$ cat config.mk
export PLATFORM = ihp-sg13g2
export DESIGN_NAME = axis_frame_source
export DESIGN_NICKNAME = d
export VERILOG_FILES = /design/src/rtl/axis_frame_source.sv
export SDC_FILE = /design/constraint.sdc
export NUM_CORES = 1
export LEC_CHECK = 0
export BUFFER_PORTS_ARGS = -buffer_cell sg13g2_buf_2
export CELL_PAD_IN_SITES_DETAIL_PLACEMENT = 1
export CELL_PAD_IN_SITES_GLOBAL_PLACEMENT = 2
export CORE_ASPECT_RATIO = 1.25
export CORE_MARGIN = 24
export CORE_UTILIZATION = 48
export CTS_CLUSTER_SIZE = 7
export DETAILED_ROUTE_END_ITERATION = 10
export PLACE_DENSITY_LB_ADDON = 0.3
export SLEW_MARGIN = 20
export SYNTH_ARGS = -nofsm -noshare
export SYNTH_HDL_FRONTEND = slang
export SYNTH_SLANG_ARGS = --single-unit
$ cat constraint.sdc
create_clock -name ACLK -period 1.98 [get_ports ACLK]
set_input_delay 0.297 -clock ACLK [delete_from_list [all_inputs] [get_ports ACLK]]
set_output_delay 0.297 -clock ACLK [all_outputs]
set_load 0.02 [all_outputs]
$ cat src/rtl/axis_frame_source.sv
// AXI-Stream producer: packs a free-running sample strobe into fixed-length frames
// with TLAST, buffered by a small first-word-fall-through FIFO that drops on overflow.
module axis_frame_source #(
  parameter int FRAME_LEN  = 256,
  parameter int FIFO_DEPTH = 16,
  parameter int CNT_W      = 16
) (
  input  logic             ACLK,
  input  logic             ARESET,
  input  logic             EN,
  input  logic [31:0]      SAMPLE_DATA,
  input  logic             SAMPLE_VALID,
  output logic [31:0]      M_AXIS_TDATA,
  output logic [3:0]       M_AXIS_TKEEP,
  output logic             M_AXIS_TLAST,
  output logic             M_AXIS_TVALID,
  input  logic             M_AXIS_TREADY,
  output logic             OVERFLOW,
  output logic [CNT_W-1:0] DROP_COUNT
);

  localparam int PTR_W  = (FIFO_DEPTH > 1) ? $clog2(FIFO_DEPTH) : 1;
  localparam int LVL_W  = PTR_W + 1;
  localparam int WCNT_W = (FRAME_LEN > 1) ? $clog2(FRAME_LEN) : 1;
  localparam logic [LVL_W-1:0]  DEPTH_L   = LVL_W'(FIFO_DEPTH);
  localparam logic [WCNT_W-1:0] LAST_WORD = WCNT_W'(FRAME_LEN - 1);

  logic [32:0]       storage_q [FIFO_DEPTH];
  logic [PTR_W-1:0]  wrPtr_q, wrPtr_d;
  logic [PTR_W-1:0]  rdPtr_q, rdPtr_d;
  logic [LVL_W-1:0]  level_q, level_d;
  logic [WCNT_W-1:0] wordCnt_q, wordCnt_d;
  logic              overflow_q, overflow_d;
  logic [CNT_W-1:0]  dropCnt_q, dropCnt_d;

  logic full;
  logic pop;
  logic candidate;
  logic push;
  logic drop;
  logic lastWord;

  assign full          = (level_q == DEPTH_L);
  assign M_AXIS_TVALID = (level_q != '0);
  assign pop           = M_AXIS_TVALID & M_AXIS_TREADY;
  // EN only matters between frames; a started frame always runs to completion.
  assign candidate     = SAMPLE_VALID & ~((wordCnt_q == '0) & ~EN);
  assign push          = candidate & (~full | pop);
  assign drop          = candidate & full & ~pop;
  assign lastWord      = (wordCnt_q == LAST_WORD);

  assign {M_AXIS_TLAST, M_AXIS_TDATA} = storage_q[rdPtr_q];
  assign M_AXIS_TKEEP = 4'hF;
  assign OVERFLOW     = overflow_q;
  assign DROP_COUNT   = dropCnt_q;

  always_comb begin
    wrPtr_d    = wrPtr_q;
    rdPtr_d    = rdPtr_q;
    level_d    = level_q;
    wordCnt_d  = wordCnt_q;
    overflow_d = overflow_q;
    dropCnt_d  = dropCnt_q;

    if (push) begin
      wrPtr_d   = wrPtr_q + 1'b1;
      wordCnt_d = lastWord ? '0 : wordCnt_q + 1'b1;
    end
    if (pop) begin
      rdPtr_d = rdPtr_q + 1'b1;
    end

    unique case ({push, pop})
      2'b10:   level_d = level_q + 1'b1;
      2'b01:   level_d = level_q - 1'b1;
      default: level_d = level_q;
    endcase

    // A dropped sample leaves the word counter alone so frames keep their length.
    if (drop) begin
      overflow_d = 1'b1;
      if (dropCnt_q != '1) begin
        dropCnt_d = dropCnt_q + 1'b1;
      end
    end
  end

  always_ff @(posedge ACLK) begin
    if (ARESET) begin
      wrPtr_q    <= '0;
      rdPtr_q    <= '0;
      level_q    <= '0;
      wordCnt_q  <= '0;
      overflow_q <= 1'b0;
      dropCnt_q  <= '0;
    end else begin
      wrPtr_q    <= wrPtr_d;
      rdPtr_q    <= rdPtr_d;
      level_q    <= level_d;
      wordCnt_q  <= wordCnt_d;
      overflow_q <= overflow_d;
      dropCnt_q  <= dropCnt_d;
    end
  end

  always_ff @(posedge ACLK) begin
    if (push) begin
      storage_q[wrPtr_q] <= {lastWord, SAMPLE_DATA};
    end
  end

endmodule

### Word level (Yosys, flattened, before mapping)

Memories as Yosys holds them, arrays and structs flattened. A register that Yosys moved wholly into a read port is not among the register bits.
Cells that the tools add are included.

| storage, ports and cells | value |
|---|---|
| register bits | 38 |
| memory bits (writable) | 528 |
| input bits | 37 |
| output and inout port bits | 55 |
| word-level logic and storage cells | 39 |
| memories | 1 |

Memory list:

| name | depth | width | rd ports | clocked after memory_dff | write ports | RTL line | RTL |
|---|---|---|---|---|---|---|---|
| storage_q | 16 | 33 | 1 | 1 | 1 | 28 | `logic [32:0] storage_q [FIFO_DEPTH];` |

| cells by class | value |
|---|---|
| add/sub/neg operators | 6 |
| equality and inequality tests | 5 |
| muxes and demuxes | 6 |
| bitwise logic cells | 11 |
| reduce and logical (&&, ||, !) cells | 4 |

Operators with widths:

| operator | number |
|---|---|
| $add A16 B1 Y16 const B | 1 |
| $ne A16 B16 Y1 const B | 1 |
| $pmux W5 S2 | 1 |
| $add A4 B1 Y4 const B | 2 |
| $add A8 B1 Y8 const B | 1 |
| $eq A8 B8 Y1 const B | 1 |
| $logic_not A8 Y1 | 1 |
| $mux W4 | 2 |
| $mux W8 | 1 |
| $and A1 B1 Y1 | 6 |
| $add A5 B1 Y5 const B | 1 |
| $eq A5 B5 Y1 const B | 1 |
| $reduce_bool A5 Y1 | 1 |
| $sub A5 B1 Y5 const B | 1 |
| $not A1 Y1 | 4 |
| $eq A2 B1 Y1 const B | 1 |
| $eq A2 B2 Y1 const B | 1 |
| $mux W1 | 2 |
| $reduce_and A2 Y1 | 1 |
| $reduce_bool A2 Y1 | 1 |
| $or A1 B1 Y1 | 1 |

### Logic depth before layout (Yosys ltp)

Gate-level depths: netlist of the first run.

| logic depth | value |
|---|---|
| depth in word-level cells | 7 |
| gate-level depth with buffers | 10 |
| mapped depth without buffers | 5 |

### Least setup slack after synthesis of the first run

Ideal clock, no wire load.

| timing | value |
|---|---|
| path type | reg2out |
| start point | reg with a tool-made name |
| end point | out M_AXIS_TDATA[0] |
| arrival | 1.143 ns |
| required time | 1.683 ns |
| setup slack | 0.540 ns |
| stages on the path, launching flop included | 5 |
| path buffers | 2 |
| path through | dfrbpq_1 -> buf_2 -> buf_1 -> mux4_1 -> mux4_1 |

RTL lines:

| what | RTL line | RTL |
|---|---|---|
| to (decl) | 13 | `output logic [31:0] M_AXIS_TDATA,` |

==> results of run 1 <==
==> final cells by class <==
cell class,count,area (um2),share of cell area (%)
flip-flops and latches,570,27900,47.6
multi-input cells,900,17900,30.5
clock buffers,113,5130,8.74
tie cells,574,4170,7.10
repair buffers,339,3380,5.77
inverters,27,147,0.250
clock inverters,1,10.9,0.0186
==> kinds of logic (layout without fill, tap and decap cells) <==
kind of cell / after synthesis / count (layout) / synth area share [%]
compound gates: 40 / 40 / 0.803
xor+xnor: 16 / 16 / 0.478
buf+inv: 238 / 480 / 5.58
mux: 690 / 690 / 32.6
simple gates: 154 / 154 / 3.06
other cells: 1 / 574 / 0.0149
flops: 570 / 570 / 57.5
==> final timing paths <==
path	from	to	depth (start not counted)
max	flop	M_AXIS_TDATA[8]	5
min reg2reg	storage_q[15][32]$_DFFE_PP_	storage_q[15][32]$_DFFE_PP_	2
min	SAMPLE_DATA[26]	storage_q[11][26]$_DFFE_PP_	2
max reg2reg	level_q[4]$_SDFFE_PP0P_	storage_q[0][8]$_DFFE_PP_	6
==> registers in the layout, summed over array words and instances, names as in the netlist, named ones only <==
name and cells:
rdPtr_q 4, OVERFLOW 1, level_q 5, wrPtr_q 4, DROP_COUNT 16, wordCnt_q 8
storage_q 528
==> layer usage <==
| metal | up-vias | share of wire (%) | GRT usage [%] |
|---|---|---|---|
| Metal1 | 7929 | - | - |
| Metal2 | 7265 | 56 | 22.3 |
| Metal3 | 118 | 43 | 13.9 |
| Metal4 | 0 | 0.92 | 0.0907 |
| Metal5 | - | 0 | 0 |
==> stage by stage <==
| step | worst slack (ps) | utilization, % | cells |
|---|---|---|---|
| 6_report | 126 | 58.7 | 2524 |
| 5_1_grt | 8.58 | 58.7 | 2524 |
| 4_1_cts | 15.6 | 58.7 | 2521 |
| 3_5_place_dp | 51.6 | 53.5 | 2407 |
| 3_3_place_gp | 84.5 | 53.5 | 2407 |
| 2_1_floorplan | 540 | - | 2282 |
==> placed cells by master (no fill, tap or decap), types with 11 or more instances in the layout <==
| cell | Yosys | layout |
|---|---|---|
| sg13g2_tiehi | 1 | 574 |
| sg13g2_dfrbpq_1 | 570 | 568 |
| sg13g2_mux2_1 | 525 | 525 |
| sg13g2_mux4_1 | 165 | 165 |
| sg13g2_buf_1 | 115 | 146 |
| sg13g2_buf_2 | 15 | 130 |
| sg13g2_buf_16 | 2 | 114 |
| sg13g2_nor2_1 | 41 | 41 |
| sg13g2_buf_4 | 39 | 40 |
| sg13g2_inv_1 | 27 | 27 |
| sg13g2_buf_8 | 39 | 22 |
| sg13g2_o21ai_1 | 21 | 21 |
| sg13g2_and4_1 | 15 | 15 |
| sg13g2_nand2b_1 | 14 | 14 |
| sg13g2_nand2_1 | 13 | 13 |
| sg13g2_nand3_1 | 13 | 13 |
| sg13g2_nor3_1 | 12 | 12 |
| sg13g2_a21oi_1 | 12 | 12 |
| sg13g2_nor2b_1 | 11 | 11 |
==> worst reg2reg max path, delay by kind of cell, from the launching register on <==
| family | cells | stage delay, ps |
|---|---|---|
| and+or+nand+nor | 2 | 600 |
| DFF | 1 | 220 |
| muxes | 1 | 200 |
| buffers and inverters | 2 | 440 |
| AOI/OAI and AO/OA | 1 | 240 |
==> timing repair <==
| action | 4_1_cts | 5_1_grt |
|---|---|---|
| hold buffers | 0 | 0 |
| gates resized for setup | 8 | 6 |
| setup buffers | 0 | 3 |
| hold endpoints to repair | 0 | 0 |
| setup endpoints to repair | 33 | 15 |
==> power groups by stage <==
stage          logic (mW)  registers, mW  clock network (mW)
2_1_floorplan        3.49           17.4                   0
3_3_place_gp         4.44           17.6                   0
3_5_place_dp         4.49           17.7                   0
4_1_cts              4.53           17.5                12.1
5_1_grt              4.81           17.6                12.5
6_report             4.47           17.5                12.0
==> flow_summary.toml, run 1 <==
[run_status]
run_status = "finished with violations"
violated_checks = "max-fanout violations"

[detailed_routing]
drt_total_wl_mm = 91.9
drc = 0
via_count = 15300
detail_route.iter0.violations = 596
number_of_vias_per_cell = 6.07
route.antenna.remaining_nets = 0
metal4_length_um = 845
wl_metal2_mm = 51.4
routed-wl-metal3_mm = 39.6
detail_route.first_pass.iterations = 4
avgRoutedWirePerCell_um = 36.4

[floorplanning]
placeableCoreArea_mm2 = 0.0999
start_util_pct = 48.6
design.portCount = 92
die_w_um = 332
tap-cell-count = 0
total_number_of_placement_rows = 93
dieArea_mm2 = 0.134
fp.dieH_um = 404

[critical_path]
critical_setup_path_class = "flop to primary output"
critical_path_required_ps = 1680
worst_path_largest_cell_delay_ps = 280
worst_setup_path_end_kind = "primary output"
crit_path_top_delay_cell = "sg13g2_dfrbpq_2"
critical_path.cell_chain = "buf_4 > buf_4 > mux4_1 > mux4_1 > buf_2"
cp_num_buf_inv = 3
setup.reg_to_reg.worst_slack_ps = 170
timing.critical_path.max_delay_family = "buffers and inverters"
critical_path.startpoint_type = "flop"
crit_fanout = 8
worst_endpoint_data_arrival_time_ps = 1560

[clock_tree]
clock_sinks = 570
clock_network_latency_to_the_later_pin_of_the_worst_skew_pair_ps = 340
tritoncts_buffer_count = 99
clk_pin_slew_ps = 20
ctsLongestPathBuffers = 3
clock_tree.htree_level_count = 4
ctsRootBufferMaster = "sg13g2_buf_16"
tritoncts_clock_tree = "built"

[yosys]
netlist_area_mm2 = 0.0486
synth_ff_type = "sg13g2_dfrbpq_1"
synth_seq_area_share_pct = 57.5
synth.avg_cell_area_um2 = 28.4
ys_warn_count = 1
post-synth-top-count-cell = "sg13g2_dfrbpq_1"
synth_top_cell_by_area = "sg13g2_dfrbpq_1"
ys_top_cells_by_count = "570 x sg13g2_dfrbpq_1, 525 x sg13g2_mux2_1, 165 x sg13g2_mux4_1"
syn-instance-count = 1709
synth-seq-cells = 570
yosysTopAreaCellShare_pct = 57.5
netlist-cell-type-count = 35
post_synth_main_area_contributors = "sg13g2_dfrbpq_1 58%, sg13g2_mux2_1 20%, sg13g2_mux4_1 13%"

[placed_design]
post_dp_cell_area_mm2 = 0.0535
placement.io_buffers = 87
global_placer_s_final_weighted_congestion = 0.486
post-dp-hpwl_mm = 67.7

[sta]
finClkSkew_ps = 8.36
timing.slew.headroom_pct = 81.2
hold_fails_final_rpt = 0
post-route-period-util_pct = 93.6
setup_tns_ps = 0
worst_pin_slew_ps = 472
finalCriticalPeriod_ps = 1850
number_of_setup_violations_in_the_final_report = 0
max_fanout_violation_count = 1
rsz0062_at_grt = "no"
hold-worst-slack_ps = 166
fmaxAchievable_mhz = 539
slew_violations = 0

[grt]
track_usage_pct = 8.87
maximum_number_of_pins_on_one_net_before_global_route_repair = 17
grt_antenna_before_repair = 0
grt_pass1_wl_mm = 138
global_route.overflow_total = 0
first_global_vias = 17200

[power]
cellLeakagePower_nw = 2790
intPower_mw = 28.0
part_of_the_total_power_dissipated_in_combinational_logic_pct = 13.1
clock_power_share_pct = 35.3
vdd_ir_drop_max_mv = 7.36
power-per-cell-area_mw_per_mm2 = 580
power.total_mw = 34.0
switching_power_mw = 6.03
power.share.switching_pct = 17.7
reg_power_share_pct = 51.6

[hold_path]
worst_min_delay_path_category = "input pin to flop"

[cells_and_area]
antennaDiodeCount = 0
syn2layout_area_growth_pct = 20.8
final_cell_area_mm2 = 0.0587
n_fill_cell = 5463
count_of_nets_after_finishing = 2548
drive_gt1_share_pct = 12.6

[run]
drv_cap = 0
Note: power is estimated with default switching activity, not from simulation.
==> inputs of run 2 (changes only) <==
--- a/config.mk
+++ b/config.mk
@@ -8,7 +8,7 @@
 export BUFFER_PORTS_ARGS = -buffer_cell sg13g2_buf_2
 export CELL_PAD_IN_SITES_DETAIL_PLACEMENT = 1
 export CELL_PAD_IN_SITES_GLOBAL_PLACEMENT = 2
-export CORE_ASPECT_RATIO = 1.25
+export CORE_ASPECT_RATIO = 0.6
 export CORE_MARGIN = 24
 export CORE_UTILIZATION = 48
 export CTS_CLUSTER_SIZE = 7
==> run 2 against run 1 <==
The flow still finishes with violations (max-fanout violations). Final area up 0.11%. Clock power about the same. Fmax is 1.6% lower. Critical endpoint is now M_AXIS_TDATA[20]. Highest routed layer unchanged.
==> flow_summary.toml, run 2 (synthesized netlist as in run 1, its figures left out) <==
[cells_and_area]
mostFrequentLayoutCells = "574 x sg13g2_tiehi, 569 x sg13g2_dfrbpq_1, 525 x sg13g2_mux2_1"
final_cell_area_mm2 = 0.0587
regMostFlops = "storage_q"
count_of_nets_after_finishing = 2553
final_core_area_utilization_pct = 59.2
n_fill_cell = 5389
layout_commonest_cell = "sg13g2_tiehi"
antennaDiodeCount = 0
layoutNonFillerInstCount = 2529
largest_reg_flops = 528
syn2layout_area_growth_pct = 21.0
drive_gt1_share_pct = 12.9

[sta]
finClkSkew_ps = 9.45
fmaxAchievable_mhz = 531
rsz0062_at_grt = "yes"
hold_fails_final_rpt = 0
hold-worst-slack_ps = 166
post-route-period-util_pct = 95.2
setup_tns_ps = 0
number_of_setup_violations_in_the_final_report = 0
worst_pin_slew_ps = 538
slew_violations = 0
finalCriticalPeriod_ps = 1880
finalWorstSetupSlack_ps = 95.8
timing.slew.headroom_pct = 78.5
max_fanout_violation_count = 1

[detailed_routing]
metal4_length_um = 611
detail_route.first_pass.iterations = 4
number_of_vias_per_cell = 6.01
avgRoutedWirePerCell_um = 37.3
topRoutingLayerUsed = "Metal4"
drt_total_wl_mm = 94.4
wl_metal2_mm = 49.6
routed-wl-metal3_mm = 44.2
route.antenna.remaining_nets = 0
drc = 0
detail_route.iter0.violations = 620
via_count = 15200

[clock_tree]
tritoncts_buffer_count = 99
ctsRootBufferMaster = "sg13g2_buf_16"
clock_network_latency_to_the_later_pin_of_the_worst_skew_pair_ps = 340
holdBufCountCts = 0
clock_tree.htree_level_count = 4
clk_pin_slew_ps = 20
tritoncts_clock_tree = "built"
ctsLongestPathBuffers = 3
clock_sinks = 570

[placed_design]
post-dp-hpwl_mm = 69.5
post_dp_cell_area_mm2 = 0.0534
global_placer_s_final_weighted_congestion = 0.483
dpl.cell_count = 2413
placement.io_buffers = 87
dpl_worst_slack_ps = 101

[run_status]
violated_checks = "max-fanout violations"
run_status = "finished with violations"

[floorplanning]
tap-cell-count = 0
start_util_pct = 48.9
dieArea_mm2 = 0.135
fp.dieH_um = 294
placeableCoreArea_mm2 = 0.0993
die_w_um = 459
design.portCount = 92
total_number_of_placement_rows = 64

[grt]
maximum_number_of_pins_on_one_net_before_global_route_repair = 17
grt_antenna_before_repair = 1
grt_pass1_wl_mm = 140
track_usage_pct = 9.00
global_route.overflow_total = 0
first_global_vias = 17400

[critical_path]
worst_endpoint_data_arrival_time_ps = 1590
critical_setup_path_class = "flop to primary output"
crit_fanout = 8
critical_path.startpoint_type = "flop"
worst_setup_path_end_kind = "primary output"
critical_path_required_ps = 1680

[power]
cellLeakagePower_nw = 2760
vdd_ir_drop_max_mv = 8.96
power-per-cell-area_mw_per_mm2 = 580
power.total_mw = 34.1

[run]
drv_cap = 0

[hold_path]
worst_min_delay_path_category = "input pin to flop"
## run 2: cell types whose count changed in the layout (fill, tap and decap cells not counted), sizes merged
| cell | previous run | this run |
|---|---|---|
| buf | 452 | 457 |
## run 2: repair_timing
item,in CTS,in global routing
setup buffers,0,2
gates cloned,0,0
gates resized for setup,19,19
pin swaps,0,0
setup endpoints to repair,18,31
## run 2: where the power goes
part	total (mW)	internal [mW]	switching, mW
sequential	17.5	17.1	0.442
clock	12.1	8.27	3.80
combinational	4.51	2.64	1.87
total	34.1	28.0	6.12
## run 2: cell type report
class                           instances  area, um2  area share (%)
Clock inverter                          1       10.9          0.0185
Sequential cell                       570      27900            47.5
Inverter                               27        147           0.250
Clock buffer                          113       5130            8.73
Timing Repair Buffer                  344       3450            5.87
Multi-Input combinational cell        900      17900            30.5
Tie cell                              574       4170            7.09
## run 2: critical path: stages (launching register included)
cell	delay [ps]
sg13g2_dfrbpq_1	210
sg13g2_buf_8	120
sg13g2_buf_2	210
sg13g2_mux4_1	280
sg13g2_mux4_1	290
sg13g2_buf_2	140
## run 2: worst paths after layout
kind | start | to | slack, ps | cells after the start
worst max-delay path | flop | M_AXIS_TDATA[20] | 100 | 5
worst min-delay path | SAMPLE_DATA[23] | storage_q[15][23]$_DFFE_PP_ | 170 | 2
worst max register to register | wordCnt_q[2]$_SDFFE_PP0P_ | storage_q[9][24]$_DFFE_PP_ | 180 | 7
worst min register to register | storage_q[15][32]$_DFFE_PP_ | storage_q[15][32]$_DFFE_PP_ | 290 | 2
## run 2: per-layer routing
metal	up-vias	track usage (%)
Metal1	7924	-
Metal2	7201	21.1
Metal3	70	15.4
Metal4	0	0
Metal5	-	0
==> inputs of run 3 (changes only) <==
--- a/config.mk
+++ b/config.mk
@@ -10,7 +10,8 @@
 export CELL_PAD_IN_SITES_GLOBAL_PLACEMENT = 2
 export CORE_ASPECT_RATIO = 0.6
 export CORE_MARGIN = 24
-export CORE_UTILIZATION = 48
+export CORE_UTILIZATION = 49
+export CTS_BUF_LIST = sg13g2_buf_4 sg13g2_buf_8
 export CTS_CLUSTER_SIZE = 7
 export DETAILED_ROUTE_END_ITERATION = 10
 export PLACE_DENSITY_LB_ADDON = 0.3
==> run 3 against run 2 <==
The run still ends with max-fanout violations unresolved. Register-to-register slack gained 40 ps. Critical path depth increased by 2. Wire length is 1.8% lower.
==> flow_summary.toml, run 3 (synthesized netlist as in run 1, its figures left out) <==
[run_status]
run_status = "finished with violations"
violated_checks = "max-fanout violations"

[sta]
finalCriticalPeriod_ps = 1850
hold_fails_final_rpt = 0
timing.slew.headroom_pct = 83.2
slew_violations = 0
number_of_setup_violations_in_the_final_report = 0
post-route-period-util_pct = 93.7
setup_tns_ps = 0
worst_pin_slew_ps = 422
finClkSkew_ps = 13.7
rsz0062_at_grt = "yes"
max_fanout_violation_count = 1
fmaxAchievable_mhz = 539

[floorplanning]
tap-cell-count = 0
design.portCount = 92
dieArea_mm2 = 0.133
die_w_um = 454
placeableCoreArea_mm2 = 0.0967
fp.dieH_um = 292
total_number_of_placement_rows = 63
start_util_pct = 50.2

[critical_path]
critical_path_required_ps = 1680
critical_setup_path_class = "flop to primary output"
worst_endpoint_data_arrival_time_ps = 1560
critical_path.startpoint_type = "flop"
crit_fanout = 8
worst_setup_path_end_kind = "primary output"

[grt]
track_usage_pct = 8.99
global_route.overflow_total = 0
maximum_number_of_pins_on_one_net_before_global_route_repair = 17
grt_pass1_wl_mm = 138
grt_antenna_before_repair = 0
first_global_vias = 17400

[clock_tree]
clock_network_latency_to_the_later_pin_of_the_worst_skew_pair_ps = 360
tritoncts_buffer_count = 99
clock_sinks = 570
clock_tree.htree_level_count = 4
ctsRootBufferMaster = "sg13g2_buf_8"
tritoncts_clock_tree = "built"
clk_pin_slew_ps = 30
holdBufCountCts = 0
ctsLongestPathBuffers = 3

[detailed_routing]
via_count = 15200
detail_route.first_pass.iterations = 4
drt_total_wl_mm = 92.7
metal4_length_um = 735
drc = 0
route.antenna.remaining_nets = 0
detail_route.iter0.violations = 568
avgRoutedWirePerCell_um = 36.7
number_of_vias_per_cell = 6.01
wl_metal2_mm = 47.4
routed-wl-metal3_mm = 44.5

[cells_and_area]
largest_reg_flops = 528
drive_gt1_share_pct = 12.9
count_of_nets_after_finishing = 2546
regMostFlops = "storage_q"
layoutNonFillerInstCount = 2522
mostFrequentLayoutCells = "574 x sg13g2_tiehi, 569 x sg13g2_dfrbpq_1, 525 x sg13g2_mux2_1"
syn2layout_area_growth_pct = 15.8
layout_commonest_cell = "sg13g2_tiehi"
antennaDiodeCount = 0
final_core_area_utilization_pct = 58.1

[placed_design]
post-dp-hpwl_mm = 69.2
dpl.cell_count = 2407
placement.io_buffers = 87
global_placer_s_final_weighted_congestion = 0.472

[power]
power.share.switching_pct = 18.3
power-per-cell-area_mw_per_mm2 = 520
switching_power_mw = 5.36
vdd_ir_drop_max_mv = 5.47
reg_power_share_pct = 59.7
clock_power_share_pct = 24.8
part_of_the_total_power_dissipated_in_combinational_logic_pct = 15.5
cellLeakagePower_nw = 2670
intPower_mw = 23.9

[run]
drv_cap = 0

[hold_path]
worst_min_delay_path_category = "input pin to flop"
==> run 3: cell types whose count changed in the layout (fill, tap and decap cells not counted), sizes merged <==
cell | before | now
buf | 457 | 450
==> run 3: metrics by stage <==
step	worst slack, ps	instance area, um2	power, mW	hold WS, ps
CTS	-3.07	56100	29.3	89.6
global route	-13.3	56200	30.2	76.7
detailed placement	165	53300	22.1	279
floorplan	540	52700	20.9	262
global placement	205	53300	22.0	273
finish	125	56200	29.2	143
==> run 3: worst max-delay path, cell delays in order, from the launching register on <==
cell and delay (ps):
sg13g2_dfrbpq_1 190, sg13g2_buf_8 110, sg13g2_buf_8 80, sg13g2_buf_4 140
sg13g2_buf_2 130, sg13g2_mux4_1 240, sg13g2_mux4_1 200, sg13g2_buf_2 110
==> run 3: timing repair <==
| item | 4_1_cts | 5_1_grt |
|---|---|---|
| gates resized for setup | 25 | 20 |
| setup endpoints to repair | 33 | 24 |
| setup buffers | 1 | 0 |
==> run 3: area by class of cell <==
| cell class | instances | area [um2] |
|---|---|---|
| clock inverter | 1 | 10.9 |
| fill | 5375 | 40500 |
| timing repair buffer | 337 | 3400 |
| clock buffer | 113 | 2670 |
| sequential | 570 | 27900 |
| inverter | 27 | 147 |
| multi-input combinational | 900 | 17900 |
| tie | 574 | 4170 |
==> run 3: metal layers <==
metal | global-route usage [%] | vias to the layer above | part of all wire, %
Metal4 | 0.0285 | 2 | 0.79
Metal5 | 0 | - | 0.069
Metal2 | 20.4 | 7166 | 51
Metal3 | 15.9 | 86 | 48
Metal1 | - | 7907 | -
==> run 3: worst paths after layout <==
| path | startpoint | to | slack (ps) | depth (start not counted) |
|---|---|---|---|---|
| max | flop | M_AXIS_TDATA[24] | 130 | 7 |
| max reg2reg | wordCnt_q[2]$_SDFFE_PP0P_ | storage_q[6][7]$_DFFE_PP_ | 220 | 6 |
| min | SAMPLE_DATA[12] | storage_q[7][12]$_DFFE_PP_ | 140 | 2 |
| min reg2reg | storage_q[11][32]$_DFFE_PP_ | storage_q[11][32]$_DFFE_PP_ | 290 | 2 |
==> run 3: power by group through the flow <==
stage               sequential [mW]  combinational (mW)  clock, mW
floorplan                      17.4                3.49          0
global placement               17.6                4.40          0
detailed placement             17.6                4.45          0
CTS                            17.5                4.54       7.34
global route                   17.5                4.85       7.78
finish                         17.5                4.52       7.26
